## config.mk

```make
export PLATFORM = ihp-sg13g2
export DESIGN_NAME = t5_dwbctl_flat
export DESIGN_NICKNAME = d
export VERILOG_FILES = /design/src/rtl/t5_dwbctl_if.sv /design/src/rtl/t5_dwbctl.sv /design/src/flat_wrapper.sv
export SDC_FILE = /design/constraint.sdc
export NUM_CORES = 1
export LEC_CHECK = 0
export BUFFER_PORTS_ARGS = -buffer_cell sg13g2_buf_2
export CORE_ASPECT_RATIO = 0.7
export CORE_MARGIN = 20
export CORE_UTILIZATION = 53
export CTS_CLUSTER_SIZE = 6
export DETAILED_ROUTE_END_ITERATION = 10
export PLACE_DENSITY = 0.82
export SLEW_MARGIN = 5
export SYNTH_ARGS = -nofsm -noshare
export SYNTH_HDL_FRONTEND = slang
export SYNTH_SLANG_ARGS = --single-unit
```

## constraint.sdc

```tcl
create_clock -name sclk -period 1.5 [get_ports sclk]
set_input_delay 0.225 -clock sclk [delete_from_list [all_inputs] [get_ports sclk]]
set_output_delay 0.225 -clock sclk [all_outputs]
set_load 0.02 [all_outputs]
```

## src/rtl/t5_dwbctl_if.sv

```systemverilog
// Wishbone-classic data-bus bundle between the T5 load/store sequencer and the bus slave.
interface t5_dwbctl_if #(
    parameter int unsigned XLEN = 32
);
    logic            dwb_cyc;
    logic            dwb_stb;
    logic            dwb_wre;
    logic [3:0]      dwb_sel;
    logic [XLEN-1:0] dwb_adr;
    logic [XLEN-1:0] dwb_dto;
    logic            dwb_ack;

    modport master (
        output dwb_cyc, dwb_stb, dwb_wre, dwb_sel, dwb_adr, dwb_dto,
        input  dwb_ack
    );

    modport slave (
        input  dwb_cyc, dwb_stb, dwb_wre, dwb_sel, dwb_adr, dwb_dto,
        output dwb_ack
    );
endinterface

```

## src/rtl/t5_dwbctl.sv

```systemverilog
// T5 data-bus load/store sequencer: one Wishbone-classic cycle per X-stage memory op,
// holding the pipeline (sena) until ack, misalignment or timeout.
module t5_dwbctl #(
    parameter int unsigned XLEN = 32,
    parameter int unsigned TMO  = 16
) (
    input  logic            sclk,
    input  logic            srst,
    input  logic [4:0]      xopc,
    input  logic [2:0]      xfn3,
    input  logic [XLEN-1:0] xalu,
    input  logic [XLEN-1:0] xrs2,
    t5_dwbctl_if.master     dwb,
    output logic [3:0]      xsel,
    output logic            sena,
    output logic            dmis,
    output logic            derr,
    output logic [XLEN-1:0] dfad
);
    localparam int unsigned CW = 8;
    localparam logic [4:0]  OPC_LOAD  = 5'b00000;
    localparam logic [4:0]  OPC_STORE = 5'b01000;

    typedef enum logic [0:0] {IDLE, BUS} state_t;

    state_t          state;
    logic [CW-1:0]   tmo_cnt;
    logic            xmem;
    logic            xst;
    logic            xmis;
    logic            tmo_hit;
    logic [XLEN-1:0] st_data;

    assign xst     = (xopc == OPC_STORE);
    assign xmem    = (xopc == OPC_LOAD) | xst;
    assign tmo_hit = (tmo_cnt == CW'(TMO - 1));

    // Lane decode, misalignment and store-data replication from the live X-stage op
    always_comb begin
        xsel    = 4'h0;
        xmis    = 1'b0;
        st_data = xrs2;
        case (xfn3[1:0])
            2'b00: begin
                xsel    = 4'b0001 << xalu[1:0];
                st_data = {4{xrs2[7:0]}};
            end
            2'b01: begin
                xsel    = xalu[1] ? 4'hC : 4'h3;
                xmis    = xalu[0];
                st_data = {2{xrs2[15:0]}};
            end
            default: begin
                xsel = 4'hF;
                xmis = (xalu[1:0] != 2'b00);
            end
        endcase
        if (!xmem) begin
            xsel = 4'h0;
            xmis = 1'b0;
        end
    end

    // Pipeline enable: free-running in IDLE except while launching a bus cycle
    always_comb begin
        sena = 1'b1;
        case (state)
            IDLE: sena = !xmem || xmis;
            BUS:  sena = dwb.dwb_ack || tmo_hit;
            default: sena = 1'b1;
        endcase
    end

    always_ff @(posedge sclk) begin
        if (srst) begin
            state       <= IDLE;
            tmo_cnt     <= '0;
            dwb.dwb_cyc <= 1'b0;
            dwb.dwb_stb <= 1'b0;
            dwb.dwb_wre <= 1'b0;
            dwb.dwb_sel <= 4'h0;
            dwb.dwb_adr <= '0;
            dwb.dwb_dto <= '0;
            dmis        <= 1'b0;
            derr        <= 1'b0;
            dfad        <= '0;
        end else begin
            dmis <= 1'b0;
            derr <= 1'b0;
            case (state)
                IDLE: begin
                    tmo_cnt <= '0;
                    if (xmem && xmis) begin
                        dmis <= 1'b1;
                        dfad <= xalu;
                    end else if (xmem) begin
                        state       <= BUS;
                        dwb.dwb_cyc <= 1'b1;
                        dwb.dwb_stb <= 1'b1;
                        dwb.dwb_wre <= xst;
                        dwb.dwb_sel <= xsel;
                        dwb.dwb_adr <= {xalu[XLEN-1:2], 2'b00};
                        dwb.dwb_dto <= st_data;
                    end
                end
                BUS: begin
                    // Ack takes priority over a simultaneous timeout expiry
                    if (dwb.dwb_ack || tmo_hit) begin
                        state       <= IDLE;
                        tmo_cnt     <= '0;
                        dwb.dwb_cyc <= 1'b0;
                        dwb.dwb_stb <= 1'b0;
                        dwb.dwb_wre <= 1'b0;
                        dwb.dwb_sel <= 4'h0;
                        if (!dwb.dwb_ack) begin
                            derr <= 1'b1;
                            dfad <= dwb.dwb_adr;
                        end
                    end else begin
                        tmo_cnt <= tmo_cnt + CW'(1);
                    end
                end
                default: state <= IDLE;
            endcase
        end
    end
endmodule

```

## src/flat_wrapper.sv

```systemverilog
// flat-port wrapper written by rule: the top's interface ports become plain ports
module t5_dwbctl_flat 
#(
    parameter int unsigned XLEN = 32,
    parameter int unsigned TMO  = 16
)
  (sclk, srst, xopc, xfn3, xalu, xrs2, xsel, sena, dmis, derr, dfad, dwb_dwb_cyc, dwb_dwb_stb, dwb_dwb_wre, dwb_dwb_sel, dwb_dwb_adr, dwb_dwb_dto, dwb_dwb_ack);
  t5_dwbctl_if #(.XLEN(XLEN)) dwb_i ();
  input  logic sclk;
  input  logic srst;
  input  logic [4:0] xopc;
  input  logic [2:0] xfn3;
  input  logic [XLEN-1:0] xalu;
  input  logic [XLEN-1:0] xrs2;
  output logic [3:0] xsel;
  output logic sena;
  output logic dmis;
  output logic derr;
  output logic [XLEN-1:0] dfad;
  output wire logic [$bits(dwb_i.dwb_cyc)-1:0] dwb_dwb_cyc;
  output wire logic [$bits(dwb_i.dwb_stb)-1:0] dwb_dwb_stb;
  output wire logic [$bits(dwb_i.dwb_wre)-1:0] dwb_dwb_wre;
  output wire logic [$bits(dwb_i.dwb_sel)-1:0] dwb_dwb_sel;
  output wire logic [$bits(dwb_i.dwb_adr)-1:0] dwb_dwb_adr;
  output wire logic [$bits(dwb_i.dwb_dto)-1:0] dwb_dwb_dto;
  input wire logic [$bits(dwb_i.dwb_ack)-1:0] dwb_dwb_ack;
  assign dwb_dwb_cyc = dwb_i.dwb_cyc;
  assign dwb_dwb_stb = dwb_i.dwb_stb;
  assign dwb_dwb_wre = dwb_i.dwb_wre;
  assign dwb_dwb_sel = dwb_i.dwb_sel;
  assign dwb_dwb_adr = dwb_i.dwb_adr;
  assign dwb_dwb_dto = dwb_i.dwb_dto;
  assign dwb_i.dwb_ack = dwb_dwb_ack;
  t5_dwbctl #(.XLEN(XLEN), .TMO(TMO)) u_core (.sclk(sclk), .srst(srst), .xopc(xopc), .xfn3(xfn3), .xalu(xalu), .xrs2(xrs2), .dwb(dwb_i), .xsel(xsel), .sena(sena), .dmis(dmis), .derr(derr), .dfad(dfad));
endmodule
```

## ihp-sg13g2_excerpts/config.mk

```make
# From ihp-sg13g2/config.mk (excerpt)
# A value set with ?= is a default, which the design's own settings replace.
export DONT_USE_CELLS += \
sg13g2_lgcp_1 \
sg13g2_sighold \
sg13g2_slgcp_1 \
sg13g2_dfrbp_2
export IO_PLACER_V ?= Metal2
export IO_PLACER_H ?= Metal3
export MIN_ROUTING_LAYER    ?= Metal2
export MAX_ROUTING_LAYER    ?= Metal5
```

## ihp-sg13g2_excerpts/tech.lef

```lef
# From ihp-sg13g2/lef/sg13g2_tech.lef (excerpt)
LAYER Metal1
  TYPE ROUTING ;
  DIRECTION HORIZONTAL ;
  PITCH 0.42 ;
  WIDTH 0.16 ;
END Metal1
LAYER Metal2
  TYPE ROUTING ;
  DIRECTION VERTICAL ;
  PITCH 0.48 ;
  WIDTH 0.20 ;
END Metal2
LAYER Metal3
  TYPE ROUTING ;
  DIRECTION HORIZONTAL ;
  PITCH 0.42 ;
  WIDTH 0.20 ;
END Metal3
LAYER Metal4
  TYPE ROUTING ;
  DIRECTION VERTICAL ;
  PITCH 0.48 ;
  WIDTH 0.20 ;
END Metal4
LAYER Metal5
  TYPE ROUTING ;
  DIRECTION HORIZONTAL ;
  PITCH 0.42 ;
  WIDTH 0.20 ;
END Metal5
# From ihp-sg13g2/lef/sg13g2_stdcell.lef (excerpt)
SITE CoreSite
  CLASS CORE ;
  SIZE 0.48 BY 3.78 ;
END CoreSite
```

## ihp-sg13g2_excerpts/setRC.tcl

```tcl
# From ihp-sg13g2/setRC.tcl (excerpt)
# Resistance in kohm and capacitance in pF, per um of wire. Final timing uses extracted values instead.
set_layer_rc -layer Metal2 -resistance 2.53519E-03 -capacitance 1.69121E-04
set_layer_rc -layer Metal3 -resistance 1.54329E-03 -capacitance 1.82832E-04
set_layer_rc -layer Metal4 -resistance 6.31424E-04 -capacitance 1.66454E-04
set_layer_rc -layer Metal5 -resistance 6.84051E-04 -capacitance 8.57431E-05
set_wire_rc -signal -resistance 2.07259E-03 -capacitance 1.73072E-04
set_wire_rc -clock -resistance 2.48603E-03 -capacitance 1.44812E-04
```

## ihp-sg13g2_excerpts/cells.lib

```liberty
/* Excerpt of the cell library that the flow read, with its values unchanged. Cells: for some kinds
   of gate, the type with the most instances after synthesis (run 1). It also covers part of the
   worst setup path after layout (run 1). Delay tables are given for some arcs of that path, cut to
   the rows and columns near its slews and loads. Everything else is left out. */
/* ihp-sg13g2/lib/sg13g2_stdcell_typ_1p20V_25C.lib */
library (sg13g2_stdcell_typ_1p20V_25C) {
  delay_model : table_lookup;
  capacitive_load_unit (1,pf);
  leakage_power_unit : "1pW";
  time_unit : "1ns";
  voltage_unit : "1V";
  input_threshold_pct_fall : 50;
  input_threshold_pct_rise : 50;
  nom_temperature : 25;
  nom_voltage : 1.2;
  output_threshold_pct_fall : 50;
  output_threshold_pct_rise : 50;
  slew_lower_threshold_pct_fall : 20;
  slew_lower_threshold_pct_rise : 20;
  slew_upper_threshold_pct_fall : 80;
  slew_upper_threshold_pct_rise : 80;
  operating_conditions (sg13g2_stdcell_typ_1p20V_25C) {
    process : 1;
    temperature : 25;
    voltage : 1.2;
  }
  lu_table_template (TIMING_DELAY_7x7ds1) {
    variable_1 : input_net_transition;
    variable_2 : total_output_net_capacitance;
  }
  cell (sg13g2_a21oi_1) {
    area : 9.072;
    cell_leakage_power : 114.477;
    pin (Y) {
      direction : "output";
      function : "!((A1*A2)+B1)";
      max_capacitance : 0.3;
      timing () {
        related_pin : "A1";
        timing_sense : negative_unate;
        timing_type : combinational;
        cell_rise (TIMING_DELAY_7x7ds1) {
          index_1 ("0.0966, 0.174, 0.3294");
          index_2 ("0.001, 0.0234");
          values ( \
            "0.0726478, 0.211162", \
            "0.0867366, 0.238452", \
            "0.104241, 0.286579" \
          );
        }
      }
    }
    pin (A1) {
      direction : "input";
      capacitance : 0.00301392;
    }
    pin (A2) {
      direction : "input";
      capacitance : 0.00304949;
    }
    pin (B1) {
      direction : "input";
      capacitance : 0.00287829;
    }
  }
  cell (sg13g2_and4_1) {
    area : 14.5152;
    pin (X) {
      direction : "output";
      function : "(A*B*C*D)";
      max_capacitance : 0.3;
      timing () {
        related_pin : "B";
        timing_sense : positive_unate;
        timing_type : combinational;
        cell_rise (TIMING_DELAY_7x7ds1) {
          index_1 ("0.0186, 0.0966, 0.174");
          index_2 ("0.001, 0.0234");
          values ( \
            "0.127583, 0.210797", \
            "0.157046, 0.240545", \
            "0.18056, 0.26552" \
          );
        }
      }
    }
    pin (A) {
      direction : "input";
      capacitance : 0.00236977;
    }
    pin (B) {
      direction : "input";
      capacitance : 0.00249579;
    }
    pin (C) {
      direction : "input";
      capacitance : 0.00249119;
    }
    pin (D) {
      direction : "input";
      capacitance : 0.00249915;
    }
  }
  cell (sg13g2_buf_2) {
    area : 9.072;
    pin (X) {
      direction : "output";
      function : "A";
      max_capacitance : 0.6;
      timing () {
        related_pin : "A";
        timing_sense : positive_unate;
        timing_type : combinational;
        cell_rise (TIMING_DELAY_7x7ds1) {
          index_1 ("0.0186, 0.0966, 0.174, 0.3294");
          index_2 ("0.001, 0.0468");
          values ( \
            "0.0560683, 0.126202", \
            "0.0935084, 0.164723", \
            "0.117733, 0.190429", \
            "0.152792, 0.229717" \
          );
        }
      }
    }
    pin (A) {
      direction : "input";
      capacitance : 0.00261926;
    }
  }
  cell (sg13g2_dfrbpq_1) {
    area : 48.9888;
    cell_leakage_power : 510.516;
    pin (Q) {
      direction : "output";
      function : "IQ";
      max_capacitance : 0.3;
      timing () {
        related_pin : "CLK";
        timing_sense : non_unate;
        timing_type : rising_edge;
        cell_rise (TIMING_DELAY_7x7ds1) {
          index_1 ("0.0186, 0.0966, 0.174");
          index_2 ("0.0234, 0.039");
          values ( \
            "0.221556, 0.264872", \
            "0.259702, 0.303134", \
            "0.28525, 0.328671" \
          );
        }
      }
    }
    pin (CLK) {
      direction : "input";
      capacitance : 0.00276968;
    }
    pin (D) {
      direction : "input";
      capacitance : 0.00141962;
    }
    pin (RESET_B) {
      direction : "input";
      capacitance : 0.00508666;
    }
    ff (IQ,IQN) {
      clear : "RESET_B'";
      clocked_on : "CLK";
      next_state : "D";
    }
  }
  cell (sg13g2_nand2_1) {
    area : 7.2576;
    cell_leakage_power : 81.2456;
    pin (Y) {
      direction : "output";
      function : "!(A*B)";
      max_capacitance : 0.3;
      timing () {
        related_pin : "A";
        timing_sense : negative_unate;
        timing_type : combinational;
        cell_fall (TIMING_DELAY_7x7ds1) {
          index_1 ("0.0186, 0.0966, 0.174");
          index_2 ("0.001, 0.0234, 0.039");
          values ( \
            "0.0301493, 0.124142, 0.187883", \
            "0.0529312, 0.165599, 0.230177", \
            "0.0657727, 0.201198, 0.27019" \
          );
        }
      }
    }
    pin (A) {
      direction : "input";
      capacitance : 0.00288593;
    }
    pin (B) {
      direction : "input";
      capacitance : 0.00297812;
    }
  }
}
```

# Use of the excerpt's cells after synthesis (run 1)
# synth_cells_by_type
lib_cell	count	total_area_um2
dfrbpq_1	111	5437.8
nand2_1	104	754.8
a21oi_1	53	480.8
buf_2	14	127.0
and4_1	2	29.0
other types (26)	311	3637.9
total	595	10467.3

# Worst setup path after layout (run 1), arc by arc
# Extracted parasitics: loads include the wires, and delays are computed at the effective capacitance, not at the whole load.
# layout_launch
path_type	reg-to-output
launch_clk_at_ns	0.2926
# layout_path_arcs
lib_cell	arc	edge_in_out	wire_delay_in_ns	in_slew_ns	fanout	load_cap_pF	arc_delay_ns	t_out_ns
dfrbpq_1	CLK to Q	rise to rise	0.0000	0.0292	5	0.0245	0.2296	0.5222
and4_1	B to X	rise to rise	0.0003	0.1052	3	0.0102	0.1939	0.7164
buf_2	A to X	rise to rise	0.0001	0.0647	7	0.0310	0.1244	0.8409
nand2_1	A to Y	rise to fall	0.0002	0.0731	3	0.0131	0.1038	0.9450
a21oi_1	A1 to Y	fall to rise	0.0001	0.1086	1	0.0086	0.1222	1.0673
buf_2	A to X	rise to rise	0.0001	0.1010	1	0.0236	0.1298	1.1973
# layout_capture
t_arrival_ns	1.1977
required_time_ns	1.2750
slack_ns	0.0773

==> metrics, run 1 <==
run status=finished, violations left; violated checks=max-fanout violations; sequential area share after synthesis=52.0%; Max Freq=703 MHz; tap cells=0; Slew headroom=88.5%; level count of the clock H-tree=4; DR pass1 iterations=5; signal arrival time at the worst endpoint=1.20 ns; post-synthesis xor/xnor area fraction=0.832%; DR WL Metal3=10.6 mm; final setup skew=0.00623 ns; count of final max-slew check failures=0; post-route setup TNS=0 ns; antenna violations before repair=0; routed length per placed instance=27.3 um; Detailed Route Iter0 Violations=341; number of max-capacitance violations reported=0; minimum period implied by the final worst setup slack=1.42 ns; cell type with the highest aggregate area in the netlist=dfrbpq_1; portion of netlist area occupied by mux cells=5.72%; leakage power figure=410 nW; clock root buffer=buf_8; DRC viols=0; Hold Crit Class=in2reg; fraction of final layout cells with drive strength greater than 1=27.9%; area fraction of the dominant cell type after synthesis=52.0%; worst IR drop on VDD=0.0164 V; critical path startpoint category=register; Final period util=94.8%; fraction of the mapped netlist area in simple logic gates=25.5%; area inside the core boundary=0.0190 mm2; top-count cell post-synth=dfrbpq_1; std cell rows=30; count of clock tree sinks=111; area added between synthesis and finish=31.6%; Top FF cell, synth=dfrbpq_1; I/O pin count=185; compound-cell area share of the yosys netlist=9.69%; highest net fanout along the worst path=7; commonest cells in the netlist=dfrbpq_1 (111), nand2_1 (104), a21oi_1 (53); remaining global-route overflow=0; via/cell ratio=5.64; total CTS buffers=17; Mapped Cells=595; slowest stage cell on the critical path=dfrbpq_1; buffering stage count on the worst path with inverters included=2; min setup slack post-route=0.0773 ns; dominant combinational cell family by area after synthesis=simple AND/OR/NAND/NOR gates; vias=5226; half-perimeter wire length of the detailed placement result=20.8 mm; final layout net count=1003; Routed Antenna Nets=0; placed cell areas=0.0130 mm2; global-route wire length before repair=38.2 mm; Yosys warning count=1; RSZ-0062 raised after global routing=no; Yosys reg bits=111; cell area after layout=0.0138 mm2; synth unique cells=31; TritonCTS clock tree=built; Worst-Margin Slew=0.289 ns; hold slack final=0.109 ns; Metal2 Routed Length=14.1 mm; DIE HEIGHT=158 um; initial cell density of the core=55.1%; post-synthesis average cell area=17.6 um2; class of the most critical setup path=reg2out; maximum number of pins on one net before global-route repair=17; number of global-route vias before repair=5441; worst slack at placement=0.0368 ns; port buffer count=181; total routed wirelength=25.3 mm; crit-path cells=and4_1, buf_2, nand2_1, a21oi_1, buf_2; final weighted congestion in routability-driven placement=0.547; leading cell types by total area after synthesis=dfrbpq_1 (52%), nand2_1 (7.2%), nor3_2 (6.2%); required time worst endpoint=1.27 ns; number of placed cells counting well taps=909; crit path capture type=primary output; antenna fix cells=0; gate family responsible for the most delay along the worst path=simple AND/OR/NAND/NOR gates; Most Frequent Cell on Critical Path=buf_2; Clock transition at path regs=0.03 ns; source-to-sink clock delay at the later pin of the worst-skew pair=0.30 ns; final std cells w/o fill=927; power per standard cell area=502 mW/mm2; # setup viols final=0; sum of Metal4 wire segment lengths after detailed routing=680 um; full die area=0.0328 mm2; hold violation total from the final report=0; number of max-fanout violations in the final report=1; Bufs on Longest Clock Path=2; synthesized area=0.0105 mm2; maximum single-stage delay on the critical path=0.23 ns; chip width=208 um; GRT Resource Usage Total=10.3%
[kinds of logic after synthesis]
logic type / Yosys count
and+or+nand+nor: 284
DFF: 111
AOI/OAI and AO/OA: 93
buffers and inverters: 66
muxes: 33
xor gates and xnor gates: 6
other: 2
[power breakdown]
| part | switching, W | internal [W] |
|---|---|---|
| logic | 0.000240 | 0.000181 |
| registers | 0.0000186 | 0.00406 |
| clock network | 0.000816 | 0.00160 |
| total | 0.00107 | 0.00584 |
[layer usage]
| layer | global-route usage [%] | share of wire [%] |
|---|---|---|
| Metal5 | 0 | 0.024 |
| Metal2 | 27.0 | 55 |
| Metal3 | 15.4 | 42 |
| Metal4 | 0.306 | 2.7 |
[path summary, 6_finish.rpt]
kind / start / endpoint / slack, ns / cells after the start
worst max-delay path: u_core.tmo_cnt[0] / sena / 0.08 / 5
worst min-delay path: xalu[15] / u_core.dwb.dwb_adr[15] / 0.11 / 3
worst max register to register: u_core.tmo_cnt[4] / u_core.dfad[6] / 0.17 / 6
worst min register to register: u_core.dwb.dwb_dto[27] / u_core.dwb.dwb_dto[27] / 0.30 / 2
[placed cells by master, fill, tap and decap left out, types with 2 or more instances in the layout]
master    count
and3_1        2
a221oi_1     30
o21ai_1       8
or4_1         5
nand4_1       2
and4_1        2
nor3_2       40
buf_2       191
tielo         2
nor4_2        2
nand2_1     104
buf_8         5
buf_4         5
xor2_1        5
nor3_1       38
inv_1         5
nand3_1       4
buf_16       16
tiehi       111
buf_1        65
dfrbpq_1    111
a21oi_1      53
nor2b_1      31
a21o_1        2
nor2_1       48
mux2_1       33
nand2b_1      3
[registers in the layout, indices dropped and copies added (netlist names)]
name                flops
u_core.derr             1
u_core.dwb.dwb_wre      1
u_core.dmis             1
u_core.state            1
u_core.dwb.dwb_sel      4
u_core.dwb.dwb_dto     32
u_core.dwb.dwb_adr     30
u_core.tmo_cnt          8
u_core.dwb.dwb_cyc      1
u_core.dfad            32
[stage by stage]
step | total power (W) | utilization, %
after detailed placement | 0.00453 | 68.5
after global placement | 0.00452 | 68.5
after CTS | 0.00694 | 72.5
after floorplan | 0.00436 | -
after global routing | 0.00708 | 72.5
final | 0.00692 | 72.5
[timing repair]
| action | in CTS | in global routing |
|---|---|---|
| setup endpoints to repair | 0 | 1 |
| hold buffers | 0 | 0 |
| setup buffers | 0 | 0 |
| resized for setup | 0 | 1 |
[area by class of cell]
type	count	area, um2
sequential	111	5440
fill	889	5220
timing repair buffer	265	2370
clock buffer	17	749
tie	113	820
multi-input combinational	416	4370
inverter	4	21.8
clock inverter	1	5.44
[worst register-to-register path: stages (launching register included)]
cell and delay, ns:
dfrbpq_1 0.22, nor4_2 0.25, nand3_1 0.12, buf_2 0.16
buf_1 0.17, a221oi_1 0.23, nor3_2 0.06
No activity file was read; power rests on OpenSTA's default activity.
==> run 2: changes to the inputs <==
--- a/config.mk
+++ b/config.mk
@@ -5,13 +5,14 @@
 export SDC_FILE = /design/constraint.sdc
 export NUM_CORES = 1
 export LEC_CHECK = 0
+export ABC_AREA = 1
 export BUFFER_PORTS_ARGS = -buffer_cell sg13g2_buf_2
 export CORE_ASPECT_RATIO = 0.7
 export CORE_MARGIN = 20
-export CORE_UTILIZATION = 53
+export CORE_UTILIZATION = 54
 export CTS_CLUSTER_SIZE = 6
 export DETAILED_ROUTE_END_ITERATION = 10
-export PLACE_DENSITY = 0.82
+export PLACE_DENSITY = 0.83
 export SLEW_MARGIN = 5
 export SYNTH_ARGS = -nofsm -noshare
 export SYNTH_HDL_FRONTEND = slang
==> metrics, run 2 <==
tap cells=0 (unchanged); via/cell ratio=5.13 (was 5.64); commonest cells in the netlist=nor2_1 (131), dfrbpq_1 (111), nor2b_1 (87) (was dfrbpq_1 (111), nand2_1 (104), a21oi_1 (53)); level count of the clock H-tree=4 (unchanged); Yosys reg bits=111 (unchanged); highest net fanout along the worst path=6 (was 7); count of clock tree sinks=111 (unchanged); DR WL Metal3=12.1 mm (was 10.6 mm); chip width=210 um (was 208 um); area inside the core boundary=0.0192 mm2 (was 0.0190 mm2); cell type with the highest aggregate area in the netlist=dfrbpq_1 (unchanged); hold violation total from the final report=0 (unchanged); GRT Resource Usage Total=10.4% (was 10.3%); antenna fix cells=0 (unchanged); # setup viols final=0 (unchanged); Clock transition at path regs=0.03 ns (about the same); post-synthesis xor/xnor area fraction=0% (was 0.832%); global-route wire length before repair=39.4 mm (was 38.2 mm); source-to-sink clock delay at the later pin of the worst-skew pair=0.30 ns (about the same); critical path startpoint category=register (unchanged); Hold Crit Class=in2reg (unchanged); synthesized area=0.0109 mm2 (was 0.0105 mm2); clock root buffer=buf_8 (unchanged); top flop regs=u_core.dfad (32), u_core.dwb.dwb_dto (32), u_core.dwb.dwb_adr (30) (unchanged); post-synthesis average cell area=15.0 um2 (was 17.6 um2); Post-CTS Hold Buffers=0 (unchanged); remaining global-route overflow=0 (unchanged); area fraction of the dominant cell type after synthesis=50.0% (was 52.0%); sequential area share after synthesis=50.0% (was 52.0%); dominant combinational cell family by area after synthesis=simple AND/OR/NAND/NOR gates (unchanged); buffering stage count on the worst path with inverters included=1 (was 2); Metal2 Routed Length=13.2 mm (was 14.1 mm); Pint=0.00591 W (was 0.00584 W); Bufs on Longest Clock Path=2 (unchanged); Worst-Margin Slew=0.372 ns (was 0.289 ns); initial cell density of the core=56.7% (was 55.1%); commonest non-fill, non-tap cell in the layout=buf_2 (unchanged); worst IR drop on VDD=0.00916 V (was 0.0164 V); slowest stage cell on the critical path=dfrbpq_2 (was dfrbpq_1); Yosys warning count=1 (unchanged); most used cells in the layout excluding fill and tap cells=buf_2 (189), nor2_1 (130), tiehi (111), dfrbpq_1 (110), nor2b_1 (87) (was buf_2 (191), dfrbpq_1 (111), tiehi (111), nand2_1 (104), buf_1 (65)); Sequential Power Share=58.4% (was 59.0%); Mapped Cells=727 (was 595); power per standard cell area=502 mW/mm2 (about the same); worst slack at placement=0.0596 ns (was 0.0368 ns); Most Frequent Cell on Critical Path=nand2_1 (was buf_2); Top FF cell, synth=dfrbpq_1 (unchanged); Max Freq=729 MHz (was 703 MHz); DRC viols=0 (unchanged); port buffer count=181 (unchanged); crit path capture type=primary output (unchanged); number of max-fanout violations in the final report=1 (unchanged); required time worst endpoint=1.27 ns (about the same); compound-cell area share of the yosys netlist=5.20% (was 9.69%); combinational group share of total power=7.5% (was 6.1%); number of global-route vias before repair=5817 (was 5441); routed length per placed instance=24.3 um (was 27.3 um); leakage power figure=400 nW (was 410 nW); crit-path cells=nand2_2, nor3_2, nand2_1, nand2_1, nor2_1, nor2_2, buf_8 (was and4_1, buf_2, nand2_1, a21oi_1, buf_2); violated checks=max-fanout violations (unchanged); Final period util=91.5% (was 94.8%); RSZ-0062 raised after global routing=no (unchanged); maximum single-stage delay on the critical path=0.20 ns (was 0.23 ns); sum of Metal4 wire segment lengths after detailed routing=624 um (was 680 um); min setup slack post-route=0.127 ns (was 0.0773 ns); full die area=0.0333 mm2 (was 0.0328 mm2); count of final max-slew check failures=0 (unchanged); final weighted congestion in routability-driven placement=0.577 (was 0.547); area added between synthesis and finish=29.8% (was 31.6%); half-perimeter wire length of the detailed placement result=21.2 mm (was 20.8 mm); antenna violations before repair=0 (unchanged); Detailed Route Iter0 Violations=229 (was 341); DR pass1 iterations=4 (was 5); synth unique cells=25 (was 31); number of max-capacitance violations reported=0 (unchanged); post-route setup TNS=0 ns (unchanged); top-count cell post-synth=nor2_1 (was dfrbpq_1); leading cell types by total area after synthesis=dfrbpq_1 (50%), nor2_1 (8.7%), nor2b_1 (7.3%) (was dfrbpq_1 (52%), nand2_1 (7.2%), nor3_2 (6.2%)); final setup skew=0.0109 ns (was 0.00623 ns); total routed wirelength=25.8 mm (was 25.3 mm); total CTS buffers=17 (unchanged); Routed Antenna Nets=0 (unchanged); class of the most critical setup path=reg2out (unchanged); fraction of final layout cells with drive strength greater than 1=23.4% (was 27.9%); Clk pwr share=34.2% (was 34.9%); Slew headroom=85.2% (was 88.5%); fraction of the mapped netlist area in simple logic gates=35.9% (was 25.5%); minimum period implied by the final worst setup slack=1.37 ns (was 1.42 ns); DIE HEIGHT=159 um (was 158 um); TritonCTS clock tree=built (unchanged); final layout net count=1141 (was 1003); maximum number of pins on one net before global-route repair=17 (unchanged); portion of netlist area occupied by mux cells=0% (was 5.72%); switching power share of the total=16.5% (was 15.5%); power dissipated by switching net loads=0.00117 W (was 0.00107 W); gate family responsible for the most delay along the worst path=simple AND/OR/NAND/NOR gates (unchanged); vias=5468 (was 5226); I/O pin count=185 (unchanged); std cell rows=30 (unchanged); signal arrival time at the worst endpoint=1.15 ns (was 1.20 ns); run status=finished, violations left (unchanged)
==> run 2: changes by cell type in the layout (fill, tap and decap cells not counted), sizes merged, moves of 5 or more <==
cell,previous run,this run
a21oi,53,44
a221oi,30,2
a22oi,0,6
inv,5,51
mux2,33,0
nand2,104,81
nand3,4,75
nor2,48,133
nor2b,31,87
nor3,78,70
or4,5,0
xor2,5,0
==> run 2: layout make-up <==
cell class	instances	area [um2]
fillers	936	5050
inverters	50	290
multi-input cells	508	4480
tie cells	113	820
flip-flops and latches	111	5440
clock inverters	1	5.44
repair buffers	265	2330
clock buffers	17	749
==> run 2: cells by family (layout without fill, tap and decap cells) <==
logic type             count (synthesis)  in the layout
and+or+nand+nor                      448            448
other                                  2            113
AOI/OAI and AO/OA                     60             60
buffers and inverters                106            333
DFF                                  111            111
==> run 2: repair_timing <==
item / CTS / global route
setup endpoints to repair: 0 / 1
setup buffers: 0 / 2
resized for setup: 0 / 4
==> run 2: routing by layer <==
layer,share of wire (%),track usage (%)
Metal2,51,24.7
Metal3,47,17.4
Metal4,2.4,0.199
Metal5,0,0
==> run 2: worst paths after layout <==
check	start	end	slack [ns]	cells after the start
max	u_core.tmo_cnt[0]	sena	0.13	7
min	xopc[3]	u_core.dwb.dwb_wre	0.09	3
max reg2reg	u_core.tmo_cnt[0]	u_core.dfad[0]	0.16	8
min reg2reg	u_core.tmo_cnt[0]	u_core.tmo_cnt[0]	0.27	1
==> run 2: through the flow <==
stage | power, W | util (%) | instances | area (um2) | hold slack [ns]
finish | 0.00708 | 73.7 | 1065 | 14100 | 0.0936
global route | 0.00729 | 73.7 | 1065 | 14100 | 0.0835
CTS | 0.00711 | 73.5 | 1063 | 14100 | 0.0746
detailed placement | 0.00469 | 69.5 | 1045 | 13300 | 0.273
global placement | 0.00467 | 69.5 | 1045 | 13300 | 0.261
floorplan | 0.00449 | - | 838 | 11700 | 0.246
==> run 2: power groups by stage <==
stage | Sequential, W | Combinational, W | Clock (W)
global placement | 0.00417 | 0.000506 | 0
CTS | 0.00413 | 0.000521 | 0.00246
floorplan | 0.00420 | 0.000280 | 0
global route | 0.00414 | 0.000584 | 0.00257
finish | 0.00413 | 0.000529 | 0.00242
detailed placement | 0.00417 | 0.000517 | 0
==> run 2: worst reg2reg max path, stage by stage (launching register included) <==
cell	delay [ns]
dfrbpq_2	0.20
nand2_2	0.07
nor3_2	0.18
nand3_1	0.18
nand2_2	0.15
buf_1	0.19
nand2_1	0.12
nand2_1	0.07
o21ai_1	0.06
==> run 3: changes to the inputs <==
==> constraint.sdc (replaced) <==
create_clock -name sclk -period 1.5 [get_ports sclk]
set_input_delay 0 -clock sclk [delete_from_list [all_inputs] [get_ports sclk]]
set_output_delay 0 -clock sclk [all_outputs]
set_load 0.02 [all_outputs]
==> metrics, run 3 (synthesis results as in run 2) <==
violated checks=max-fanout violations (unchanged); required time worst endpoint=1.67 ns (was 1.27 ns); R2R cell count=7 (was 8); port buffer count=181 (unchanged); r2r endpoint=u_core.dwb.dwb_adr[4] (was u_core.dfad[0]); Detailed Route Iter0 Violations=257 (was 229); number of placed cells counting well taps=1044 (was 1045); run status=finished, violations left (unchanged); GRT Resource Usage Total=10.9% (was 10.4%); Slew headroom=84.6% (was 85.2%); power per standard cell area=483 mW/mm2 (was 502 mW/mm2); DIE HEIGHT=159 um (unchanged); remaining global-route overflow=0 (unchanged); total routed wirelength=27.4 mm (was 25.8 mm); maximum number of pins on one net before global-route repair=17 (unchanged); highest net fanout along the worst path=8 (was 6); tap cells=0 (unchanged); count of final max-slew check failures=0 (unchanged); signal arrival time at the worst endpoint=1.57 ns (was 1.15 ns); worst IR drop on VDD=0.00688 V (was 0.00916 V); TritonCTS clock tree=built (unchanged); class of the most critical setup path=in2reg (was reg2out); area inside the core boundary=0.0192 mm2 (unchanged); RR Startpoint=u_core.state (was u_core.tmo_cnt[0]); final setup skew=0.00347 ns (was 0.0109 ns); vias=5821 (was 5468); chip width=210 um (unchanged); Hold Crit Endpoint=u_core.dwb.dwb_dto[12] (was u_core.dwb.dwb_wre); startpoint of the lowest-slack hold path=xrs2[12] (was xopc[3]); number of stages on the worst hold path=4 (was 3); final layout net count=1189 (was 1141); RSZ-0062 raised after global routing=no (unchanged); storage element area=0.00544 mm2 (about the same); top flop regs=u_core.dfad (32), u_core.dwb.dwb_dto (32), u_core.dwb.dwb_adr (30) (unchanged); critical path startpoint category=input port (was register); Clk pwr share=33.8% (was 34.2%); level count of the clock H-tree=4 (unchanged); minimum period implied by the final worst setup slack=1.40 ns (was 1.37 ns); antenna violations before repair=0 (unchanged); initial cell density of the core=56.7% (unchanged); half-perimeter wire length of the detailed placement result=21.0 mm (was 21.2 mm); switching power share of the total=16.6% (was 16.5%); power dissipated by switching net loads=0.00119 W (was 0.00117 W); # setup viols final=0 (unchanged); Clock transition at path regs=0.03 ns (about the same); count of clock tree sinks=111 (unchanged); final weighted congestion in routability-driven placement=0.579 (was 0.577); Pint=0.00598 W (was 0.00591 W); Routed Antenna Nets=0 (unchanged); grt peak-use layer=Metal2 (unchanged); Metal3 track utilization from global routing=18.0% (was 17.4%); area added between synthesis and finish=36.5% (was 29.8%); std cell rows=30 (unchanged); I/O pin count=185 (unchanged); total CTS buffers=17 (unchanged); via/cell ratio=5.23 (was 5.13); most used cells in the layout excluding fill and tap cells=buf_2 (188), nor2_1 (131), dfrbpq_1 (111), tiehi (111), nor2b_1 (87) (was buf_2 (189), nor2_1 (130), tiehi (111), dfrbpq_1 (110), nor2b_1 (87)); fraction of final layout cells with drive strength greater than 1=21.8% (was 23.4%); DRC viols=0 (unchanged); Final period util=93.1% (was 91.5%); Sequential Power Share=57.7% (was 58.4%); Bufs on Longest Clock Path=2 (unchanged); number of max-fanout violations in the final report=1 (unchanged); fill count=814 (was 936); full die area=0.0333 mm2 (unchanged); number of max-capacitance violations reported=0 (unchanged); source-to-sink clock delay at the later pin of the worst-skew pair=0.29 ns (was 0.30 ns); crit path capture type=register (was primary output); routed length per placed instance=24.6 um (was 24.3 um); Worst-Margin Slew=0.387 ns (was 0.372 ns); Metal4 GRT Util=0.278% (was 0.199%); commonest non-fill, non-tap cell in the layout=buf_2 (unchanged); post-route setup TNS=0 ns (unchanged); leakage power figure=383 nW (was 400 nW); Hold Crit Class=in2reg (unchanged); clock root buffer=buf_8 (unchanged); hold violation total from the final report=0 (unchanged); Max Freq=716 MHz (was 729 MHz); hold slack final=0.0309 ns (was 0.0936 ns); Metal2 Use GR=26.0% (was 24.7%); area occupied by multi-input gates=0.00447 mm2 (was 0.00448 mm2); antenna fix cells=0 (unchanged); DR pass1 iterations=4 (unchanged); slack of the worst reg-to-reg path=0.11 ns (was 0.16 ns); number of global-route vias before repair=6108 (was 5817); final std cells w/o fill=1113 (was 1065); global-route wire length before repair=41.7 mm (was 39.4 mm); combinational group share of total power=8.5% (was 7.5%)
## run 3: metrics by stage
step                      setup slack, ns  area (um2)  total power (W)  util [%]
after global placement              0.192       13300          0.00467      69.2
after detailed placement            0.110       13300          0.00468      69.3
after CTS                          0.0571       14800          0.00718      77.3
final                               0.104       14800          0.00717      77.5
after global routing               0.0123       14800          0.00735      77.5
after floorplan                     0.520       11700          0.00449         -
## run 3: area by class of cell
class                      instances  share of cell area (%)
clock buffer                      17                    5.05
multi-input combinational        508                    30.1
sequential                       111                    36.6
clock inverter                     1                  0.0367
inverter                          50                    1.96
tie                              113                    5.52
timing repair buffer             313                    20.7
## run 3: how the worst max path moves through the flow
stage / start / to / slack [ns] / depth (start not counted)
after floorplan: u_core.tmo_cnt[0] / u_core.dfad[10] / 0.52 / 7
after global placement: u_core.state / u_core.dwb.dwb_dto[14] / 0.19 / 7
after detailed placement: u_core.state / u_core.dfad[2] / 0.11 / 7
after CTS: u_core.state / u_core.dfad[5] / 0.06 / 7
after global routing: u_core.state / u_core.dwb.dwb_adr[4] / 0.01 / 7
final: xalu[1] / u_core.dwb.dwb_adr[4] / 0.10 / 11
## run 3: layer usage
metal	part of all wire, %	routed length (um)
Metal2	51	13900
Metal3	46	12500
Metal4	3.3	904
Metal5	0.16	43
## run 3: worst max-delay path, stage by stage
cell and delay (ns):
dlygate4sd3_1 0.37, buf_2 0.10, a21oi_1 0.10, nor2_2 0.06
nand2_2 0.05, nand2_2 0.14, nor2_2 0.20, buf_2 0.18
buf_1 0.19, nor2_1 0.11, nor3_2 0.07
## run 3: timing repair
item                                    in CTS  in global routing
endpoints found under the setup margin       0                  8
resized for setup                            0                  0
endpoints found under the hold margin       47                  0
setup buffers                                0                  3
hold buffers                                48                  0
## run 3: power by group through the flow
stage	Clock [W]	Sequential [W]	Combinational [W]
finish	0.00242	0.00413	0.000611
CTS	0.00245	0.00413	0.000597
floorplan	0	0.00420	0.000280
global route	0.00254	0.00414	0.000667
global placement	0	0.00417	0.000504
detailed placement	0	0.00417	0.000514
